**src/rtl/encoder_pkg.sv**
```systemverilog
// Shared constants and helpers for the 4-to-2 encoder/serializer return path.
package encoder_pkg;

    localparam int N_LINES = 4;
    localparam int IDX_W   = 2;

    // Converts a 2-bit line index into its one-hot request mask.
    function automatic logic [N_LINES-1:0] onehot2(input logic [IDX_W-1:0] idx);
        logic [N_LINES-1:0] mask_s;
        case (idx)
            2'd0:    mask_s = 4'b0001;
            2'd1:    mask_s = 4'b0010;
            2'd2:    mask_s = 4'b0100;
            2'd3:    mask_s = 4'b1000;
            default: mask_s = 4'b0000;
        endcase
        return mask_s;
    endfunction

endpackage

```
**src/rtl/pri_sel4.sv**
```systemverilog
// Combinational 4-line selector: fixed priority (line 3 highest) or
// round-robin search beginning at line 'start'.
module pri_sel4
    import encoder_pkg::*;
(
    input  logic [N_LINES-1:0] P,
    input  logic [IDX_W-1:0]   start,
    input  logic               rr,
    output logic [IDX_W-1:0]   idx,
    output logic               any
);

    logic [N_LINES-1:0] rot_s;
    logic [IDX_W-1:0]   fix_idx_s;
    logic [IDX_W-1:0]   rr_off_s;

    // Fixed priority: highest set bit wins.
    always_comb begin
        fix_idx_s = 2'd0;
        casez (P)
            4'b1???: fix_idx_s = 2'd3;
            4'b01??: fix_idx_s = 2'd2;
            4'b001?: fix_idx_s = 2'd1;
            4'b0001: fix_idx_s = 2'd0;
            default: fix_idx_s = 2'd0;
        endcase
    end

    // Rotate so bit 0 is line 'start', then take the lowest set bit as an offset.
    always_comb begin
        rot_s    = P;
        rr_off_s = 2'd0;
        case (start)
            2'd0:    rot_s = P;
            2'd1:    rot_s = {P[0],   P[3:1]};
            2'd2:    rot_s = {P[1:0], P[3:2]};
            2'd3:    rot_s = {P[2:0], P[3]};
            default: rot_s = P;
        endcase
        casez (rot_s)
            4'b???1: rr_off_s = 2'd0;
            4'b??10: rr_off_s = 2'd1;
            4'b?100: rr_off_s = 2'd2;
            4'b1000: rr_off_s = 2'd3;
            default: rr_off_s = 2'd0;
        endcase
    end

    // Final index selection by arbitration mode.
    always_comb begin
        any = |P;
        if (rr) begin
            idx = start + rr_off_s;
        end else begin
            idx = fix_idx_s;
        end
    end

endmodule

```
**src/rtl/encoder4x2_serializer.sv**
```systemverilog
// Captures one-hot request pulses into a pending register and serializes them
// as 2-bit codes over a valid/ready handshake.
module encoder4x2_serializer
    import encoder_pkg::*;
#(
    parameter int RR = 0
) (
    input  logic               clk,
    input  logic               rst,
    input  logic               E,
    input  logic [N_LINES-1:0] D,
    output logic [IDX_W-1:0]   A,
    output logic               V,
    input  logic               R,
    output logic [N_LINES-1:0] P,
    output logic               OVF
);

    logic [N_LINES-1:0] p_r;
    logic [IDX_W-1:0]   a_r;
    logic               v_r;
    logic [IDX_W-1:0]   last_r;
    logic               ovf_r;

    logic [N_LINES-1:0] cap_s;
    logic [N_LINES-1:0] clr_s;
    logic [IDX_W-1:0]   sel_idx_s;
    logic               sel_any_s;
    logic               load_s;
    logic [IDX_W-1:0]   start_s;
    logic               rr_s;

    assign rr_s    = (RR != 0);
    assign start_s = last_r + 2'd1;

    pri_sel4 u_sel (
        .P     (p_r),
        .start (start_s),
        .rr    (rr_s),
        .idx   (sel_idx_s),
        .any   (sel_any_s)
    );

    // Slot loads when it is empty or being drained, and something is pending.
    always_comb begin
        cap_s  = E ? D : 4'b0000;
        load_s = (!v_r || R) && sel_any_s;
        if (load_s) begin
            clr_s = onehot2(sel_idx_s);
        end else begin
            clr_s = 4'b0000;
        end
    end

    // Pending, output slot, round-robin pointer and overflow registers.
    always_ff @(posedge clk) begin
        if (rst) begin
            p_r    <= 4'b0000;
            a_r    <= 2'b00;
            v_r    <= 1'b0;
            last_r <= 2'b11;
            ovf_r  <= 1'b0;
        end else begin
            p_r   <= (p_r & ~clr_s) | cap_s;
            ovf_r <= |(cap_s & p_r & ~clr_s);
            if (load_s) begin
                a_r    <= sel_idx_s;
                v_r    <= 1'b1;
                last_r <= sel_idx_s;
            end else if (v_r && R) begin
                v_r <= 1'b0;
            end else begin
                v_r <= v_r;
            end
        end
    end

    assign A   = a_r;
    assign V   = v_r;
    assign P   = p_r;
    assign OVF = ovf_r;

endmodule

```
**config.mk**
```make
export PLATFORM = asap7
export DESIGN_NAME = encoder4x2_serializer
export DESIGN_NICKNAME = d
export VERILOG_FILES = /design/src/rtl/encoder_pkg.sv /design/src/rtl/pri_sel4.sv /design/src/rtl/encoder4x2_serializer.sv
export SDC_FILE = /design/constraint.sdc
export NUM_CORES = 1
export LEC_CHECK = 0
export BUFFER_PORTS_ARGS = -buffer_cell BUFx2_ASAP7_75t_R
export CORE_MARGIN = 2
export CORE_UTILIZATION = 35
export CORNER = BC
export DETAILED_ROUTE_END_ITERATION = 6
export GPL_TIMING_DRIVEN = 1
export MAX_ROUTING_LAYER = M5
export PLACE_DENSITY_LB_ADDON = 0.15
export SLEW_MARGIN = 20
export SYNTH_ARGS = -nofsm -noshare
export SYNTH_HDL_FRONTEND = slang
export SYNTH_SLANG_ARGS = --single-unit
```
**constraint.sdc**
```tcl
# times in ps, capacitances in fF
create_clock -name clk -period 150 [get_ports clk]
set_input_delay 0 -clock clk [delete_from_list [all_inputs] [get_ports clk]]
set_output_delay 0 -clock clk [all_outputs]
set_load 5 [all_outputs]
```
==> impl_metrics.env, run 1 <==
export IMPL_status="completed"
export IMPL_postRouteAntennaNets=0
export IMPL_cts_root_buf="BUFx2"
export IMPL_dieArea_sq_um=67.8
export IMPL_synth_warning_count=1
export IMPL_peakVddDrop_uv=4590
export IMPL_synth_nets=55
export IMPL_power_density_nw_per_um2=23800
export IMPL_tritoncts="done"
export IMPL_cts_buffers=3
export IMPL_syn_to_final_growth_pct=40.2
export IMPL_period_needed_ps=132
export IMPL_critPathSlowestCell="DFFHQNx1"
export IMPL_syn_area_sq_um=6.27
export IMPL_dp_hpwl_microns=105
export IMPL_tightest_slew_ps=38.1
export IMPL_setup_tns_final_ps=0
export IMPL_ys_types=19
export IMPL_setup_viol=0
export IMPL_row_count=15
export IMPL_cts_repair_resized=0
export IMPL_r2r_cells=4
export IMPL_p_int_uw=142
export IMPL_maxSlewHeadroom=0.881
export IMPL_clock_skew_final_ps=1.32
export IMPL_rsz0062_at_grt="false"
export IMPL_ys_ff_latch=8
export IMPL_min_path_type="in2reg"
export IMPL_cts_max_level=1
export IMPL_syn_inst=47
export IMPL_yosysTopAreaCellShare=0.372
export IMPL_num_io_pins=16
export IMPL_grt_pass1_wl_microns=205
export IMPL_hp_start="D[0]"
export IMPL_mostFrequentLayoutCells="BUFx2 (24), INVx1 (10), DFFHQNx1 (8)"
export IMPL_max_freq_mhz=7550
export IMPL_crit_required_ps=171
export IMPL_fin_crit_sh=0.883
export IMPL_post_route_drc_count=0
export IMPL_p_leak_uw=0.00454
export IMPL_syn_avg_cell_area_sq_um=0.133
export IMPL_p_total_uw=209
export IMPL_dr_pass1_iters=2
export IMPL_clock_latency_ps=28
export IMPL_path_clk_slew_ps=12
export IMPL_ys_seq_area_frac=0.372
export IMPL_core_sq_um=16.8
export IMPL_fin_nets=81
export IMPL_final_common_cell="BUFx2"
export IMPL_synth_area_leaders="DFFHQNx1 (37%), AOI211x1 (8.4%), INVx1 (7.0%)"
export IMPL_start_kind="flip-flop"
export IMPL_grt_pass1_vias=476
export IMPL_slew_violations=0
export IMPL_track_usage=0.0328
export IMPL_initial_core_util=0.372
export IMPL_clockPowerShare=0.267
export IMPL_swShare=0.321
export IMPL_via_per_inst=4.66
export IMPL_startpoint="V"
export IMPL_portBuffers=15
export IMPL_die_height_microns=8.23
export IMPL_worstPathArrival_ps=154
export IMPL_drt_iter0_drc=15
export IMPL_seqPwrFrac=0.449
export IMPL_die_x_microns=8.23
export IMPL_hold_depth=4
export IMPL_hold_buffers=6
export IMPL_vias=471
export IMPL_worstPathCellList="OA211x2 > AO21x1 > AOI21x1 > BUFx2"
export IMPL_worstSetupEndpointType="flip-flop"
export IMPL_place_congestion=0.545
export IMPL_pwr_share_comb=0.284
export IMPL_clock_sinks=8
export IMPL_cts_setup_buffers=0
export IMPL_hold_violations=0
export IMPL_cp_max_fo=5
export IMPL_cpPeakStageDelay_ps=49
export IMPL_drv_cap=0
export IMPL_overflow=0
export IMPL_p_switching_uw=67.0
export IMPL_post_drt_wl_per_cell_microns=1.24
export IMPL_crit_type="reg2reg"
export IMPL_r2r_start="V"
export IMPL_holdWs_ps=0.776
export IMPL_yosysTopAreaCell="DFFHQNx1"
export IMPL_cts_buffer_depth=2
export IMPL_grt_max_degree=7
export IMPL_wirelength_microns=125
export IMPL_drive_above_1_share=0.521
export IMPL_n_antenna_cell=0
[critical path: cells and delay by family, from the launching register on]
family | cells | cell delay, ps
flip-flops | 1 | 49
buffers and inverters | 1 | 14
AO/OA/AOI/OAI | 3 | 62
[per-stage QoR]
step,util,cells,setup slack [ps],instance area (sq um)
floorplan,-,47,7.20,6.27
global placement,0.483,92,19.6,8.14
detailed placement,0.483,92,18.8,8.14
CTS,0.522,101,17.6,8.79
global route,0.522,101,14.1,8.79
finish,0.522,101,17.6,8.79
[cells by family (layout without fill, tap and decap cells)]
kind of cell	Yosys count	in the layout	synth area share
buf+inv	13	37	0.128
simple gates	11	11	0.181
flops	8	8	0.372
compound gates	15	15	0.319
[cells in the mapped netlist, drive strengths merged]
| cell | count |
|---|---|
| AOI21 | 1 |
| NOR2 | 2 |
| DFFHQN | 8 |
| INV | 10 |
| AOI221 | 1 |
| OA21 | 3 |
| NOR3 | 2 |
| AND2 | 3 |
| NAND2 | 3 |
| OA211 | 1 |
| AO21 | 3 |
| AO32 | 1 |
| OAI21 | 1 |
| AOI211 | 3 |
| OA31 | 1 |
| AND4 | 1 |
| BUF | 3 |
[power groups by stage]
| stage | sequential, uW | combinational [uW] | clock [uW] |
|---|---|---|---|
| 2_1_floorplan | 96.7 | 43.6 | 0 |
| 3_3_place_gp | 96.2 | 56.5 | 0 |
| 3_5_place_dp | 96.3 | 56.5 | 0 |
| 4_1_cts | 94.0 | 60.1 | 55.6 |
| 5_1_grt | 94.3 | 62.3 | 58.7 |
| 6_report | 93.9 | 59.4 | 55.8 |
[path summary, 6_finish.rpt]
| kind | end | slack, ps |
|---|---|---|
| hold / removal | P[0] | 0.8 |
| setup / recovery | P[0] | 18 |
| hold reg to reg | A[0] | 42 |
| setup reg to reg | P[0] | 18 |
[metal layers]
metal,wire length (microns),part of all wire,global-route usage
M5,15,0.12,0.0245
M2,46,0.37,0.0458
M4,21,0.17,0.0242
M3,43,0.34,0.0342
M6,0,0,-
M7,0,0,-
[flip-flops by register name, summed over array words and instances (netlist names)]
signal  flops
A           2
P           4
OVF         1
V           1
[final cells by class]
| cell class | instances | area (sq um) |
|---|---|---|
| clock buffer | 3 | 0.219 |
| fill | 97 | 8.05 |
| inverter | 10 | 0.437 |
| multi-input combinational | 26 | 3.13 |
| sequential | 8 | 2.33 |
| tap | 30 | 0.875 |
| timing repair buffer | 24 | 1.79 |
No activity file was read; power rests on OpenSTA's default activity.
==> inputs of run 2 (changes only) <==
--- a/config.mk
+++ b/config.mk
@@ -5,6 +5,7 @@
 export SDC_FILE = /design/constraint.sdc
 export NUM_CORES = 1
 export LEC_CHECK = 0
+export ABC_AREA = 1
 export BUFFER_PORTS_ARGS = -buffer_cell BUFx2_ASAP7_75t_R
 export CORE_MARGIN = 2
 export CORE_UTILIZATION = 35
==> constraint.sdc (replaced) <==
# times in ps, capacitances in fF
create_clock -name clk -period 150 [get_ports clk]
set_input_delay 22.5 -clock clk [delete_from_list [all_inputs] [get_ports clk]]
set_output_delay 22.5 -clock clk [all_outputs]
set_load 5 [all_outputs]
==> impl_metrics.env, run 2 <==
export IMPL_portBuffers=15
export IMPL_fin_crit_sh=0.911
export IMPL_grt_max_degree=7
export IMPL_post_route_drc_count=0
export IMPL_clock_latency_ps=27
export IMPL_hold_path_end="P[3]"
export IMPL_m2_usage=0.0357
export IMPL_syn_to_final_growth_pct=34.8
export IMPL_crit_type="reg2out"
export IMPL_yosysTopAreaCellShare=0.379
export IMPL_path_clk_slew_ps=11
export IMPL_dr_pass1_iters=1
export IMPL_drt_iter0_drc=0
export IMPL_syn_area_sq_um=6.15
export IMPL_vias=438
export IMPL_synth_most_common_cell="DFFHQNx1"
export IMPL_overflow=0
export IMPL_regToRegSetupSlack_ps=24
export IMPL_r2r_cells=5
export IMPL_wirelength_microns=109
export IMPL_crit_required_ps=128
export IMPL_tightest_slew_ps=34.7
export IMPL_use_m4=0.0260
export IMPL_p_leak_uw=0.00467
export IMPL_initial_core_util=0.397
export IMPL_fillers=92
export IMPL_track_usage=0.0282
export IMPL_path_buf_inv=3
export IMPL_cts_max_level=1
export IMPL_worstPathCellList="BUFx3 > INVx2 > BUFx2"
export IMPL_cpPeakStageDelay_ps=40
export IMPL_setup_tns_final_ps=0
export IMPL_ys_ff_latch=8
export IMPL_final_common_cell="BUFx2"
export IMPL_r2r_start="P[3]"
export IMPL_clock_sinks=8
export IMPL_worstPathArrival_ps=114
export IMPL_grt_pass1_vias=417
export IMPL_tritoncts="done"
export IMPL_min_path_type="in2reg"
export IMPL_clock_skew_final_ps=1.16
export IMPL_hp_start="rst"
export IMPL_core_sq_um=15.5
export IMPL_fin_nets=77
export IMPL_holdWs_ps=8.66
export IMPL_synth_area_leaders="DFFHQNx1 (38%), AOI21x1 (13%), NOR2x2 (9.5%)"
export IMPL_critical_path_top_delay_family="buffers and inverters"
export IMPL_busiest_layer="M2"
export IMPL_synth_warning_count=1
export IMPL_r2r_end="OVF"
export IMPL_slew_violations=0
export IMPL_cts_repair_resized=0
export IMPL_power_density_nw_per_um2=24500
export IMPL_synth_nets=57
export IMPL_syn_inst=49
export IMPL_die_x_microns=8.19
export IMPL_instances_no_fill=95
export IMPL_yosysTopAreaCell="DFFHQNx1"
export IMPL_status="completed"
export IMPL_max_freq_mhz=7320
export IMPL_largest_reg_flops=4
export IMPL_worstSetupEndpointType="output port"
export IMPL_ys_seq_area_frac=0.379
export IMPL_post_drt_wl_per_cell_microns=1.15
export IMPL_via_per_inst=4.61
export IMPL_num_io_pins=16
export IMPL_start_kind="flip-flop"
export IMPL_critPathSlowestCell="DFFHQNx1"
export IMPL_cts_buffer_depth=2
export IMPL_hold_violations=0
export IMPL_hold_depth=2
export IMPL_synthTopCellsByCount="DFFHQNx1 (8), AOI21x1 (7), INVx1 (7), NAND2x1 (5)"
export IMPL_cp_max_fo=3
export IMPL_mostFrequentLayoutCells="BUFx2 (18), DFFHQNx1 (8), INVx1 (7), AOI21x1 (7), NAND2x1 (5)"
export IMPL_use_m3=0.0339
export IMPL_cts_root_buf="BUFx2"
export IMPL_rsz0062_at_grt="false"
export IMPL_grt_pass1_wl_microns=177
export IMPL_synth_ff_type="DFFHQNx1"
export IMPL_dp_cells=92
export IMPL_cts_buffers=3
export IMPL_dp_hpwl_microns=98.5
export IMPL_postLayoutCellArea_sq_um=8.30
export IMPL_utilization=0.535
export IMPL_place_congestion=0.541
export IMPL_dieArea_sq_um=67.1
export IMPL_hold_buffers=0
export IMPL_place_area_sq_um=8.08
export IMPL_syn_avg_cell_area_sq_um=0.126
export IMPL_cts_setup_buffers=0
export IMPL_postRouteAntennaNets=0
export IMPL_drv_cap=0
export IMPL_n_antenna_cell=0
export IMPL_peakVddDrop_uv=6220
export IMPL_row_count=14
export IMPL_async_flop_share=0
export IMPL_die_height_microns=8.19
export IMPL_ys_types=13
export IMPL_period_needed_ps=137
export IMPL_setup_viol=0
export IMPL_maxSlewHeadroom=0.892
export IMPL_drive_above_1_share=0.507
run 2: layout make-up:
type | instances | area, sq um | area share
inverter | 10 | 0.481 | 0.0580
timing repair buffer | 16 | 1.18 | 0.142
multi-input combinational | 30 | 3.27 | 0.394
tap | 28 | 0.816 | 0.0984
clock buffer | 3 | 0.219 | 0.0264
sequential | 8 | 2.33 | 0.281
run 2: report_power, final:
part	internal (uW)	switching (uW)	leakage, uW	total (uW)
sequential	88.7	4.45	0.00130	93.1
combinational	22.3	34.2	0.00324	56.5
clock	26.8	26.9	0.000130	53.7
total	138	65.5	0.00467	203
run 2: logic make-up after synthesis:
kind of cell / Yosys count / synth area share
buffers and inverters: 11 / 0.0900
flip-flops: 8 / 0.379
AO/OA/AOI/OAI: 14 / 0.256
AND/OR/NAND/NOR: 16 / 0.275
run 2: per-layer routing:
metal / wire length [microns] / part of all wire / vias up
M1: - / - / 187
M2: 40 / 0.37 / 219
M3: 42 / 0.39 / 22
M4: 18 / 0.17 / 10
M5: 7 / 0.064 / 0
M6: 0 / 0 / 0
M7: 0 / 0 / -
run 2: how the worst max path moves through the flow:
stage | startpoint | end | slack (ps) | depth (start not counted)
global route | P[1] | P[1] | 11 | 3
finish | P[1] | P[1] | 13 | 3
floorplan | P[1] | A[0] | 25 | 5
CTS | P[1] | P[1] | 13 | 3
detailed placement | P[3] | OVF | 23 | 5
global placement | P[3] | OVF | 24 | 5
run 2: through the flow:
stage / setup WS [ps] / power [uW]
final: 13.4 / 203
after CTS: 13.2 / 204
after detailed placement: 23.0 / 153
after global placement: 23.8 / 152
after floorplan: 24.9 / 138
after global routing: 10.7 / 209
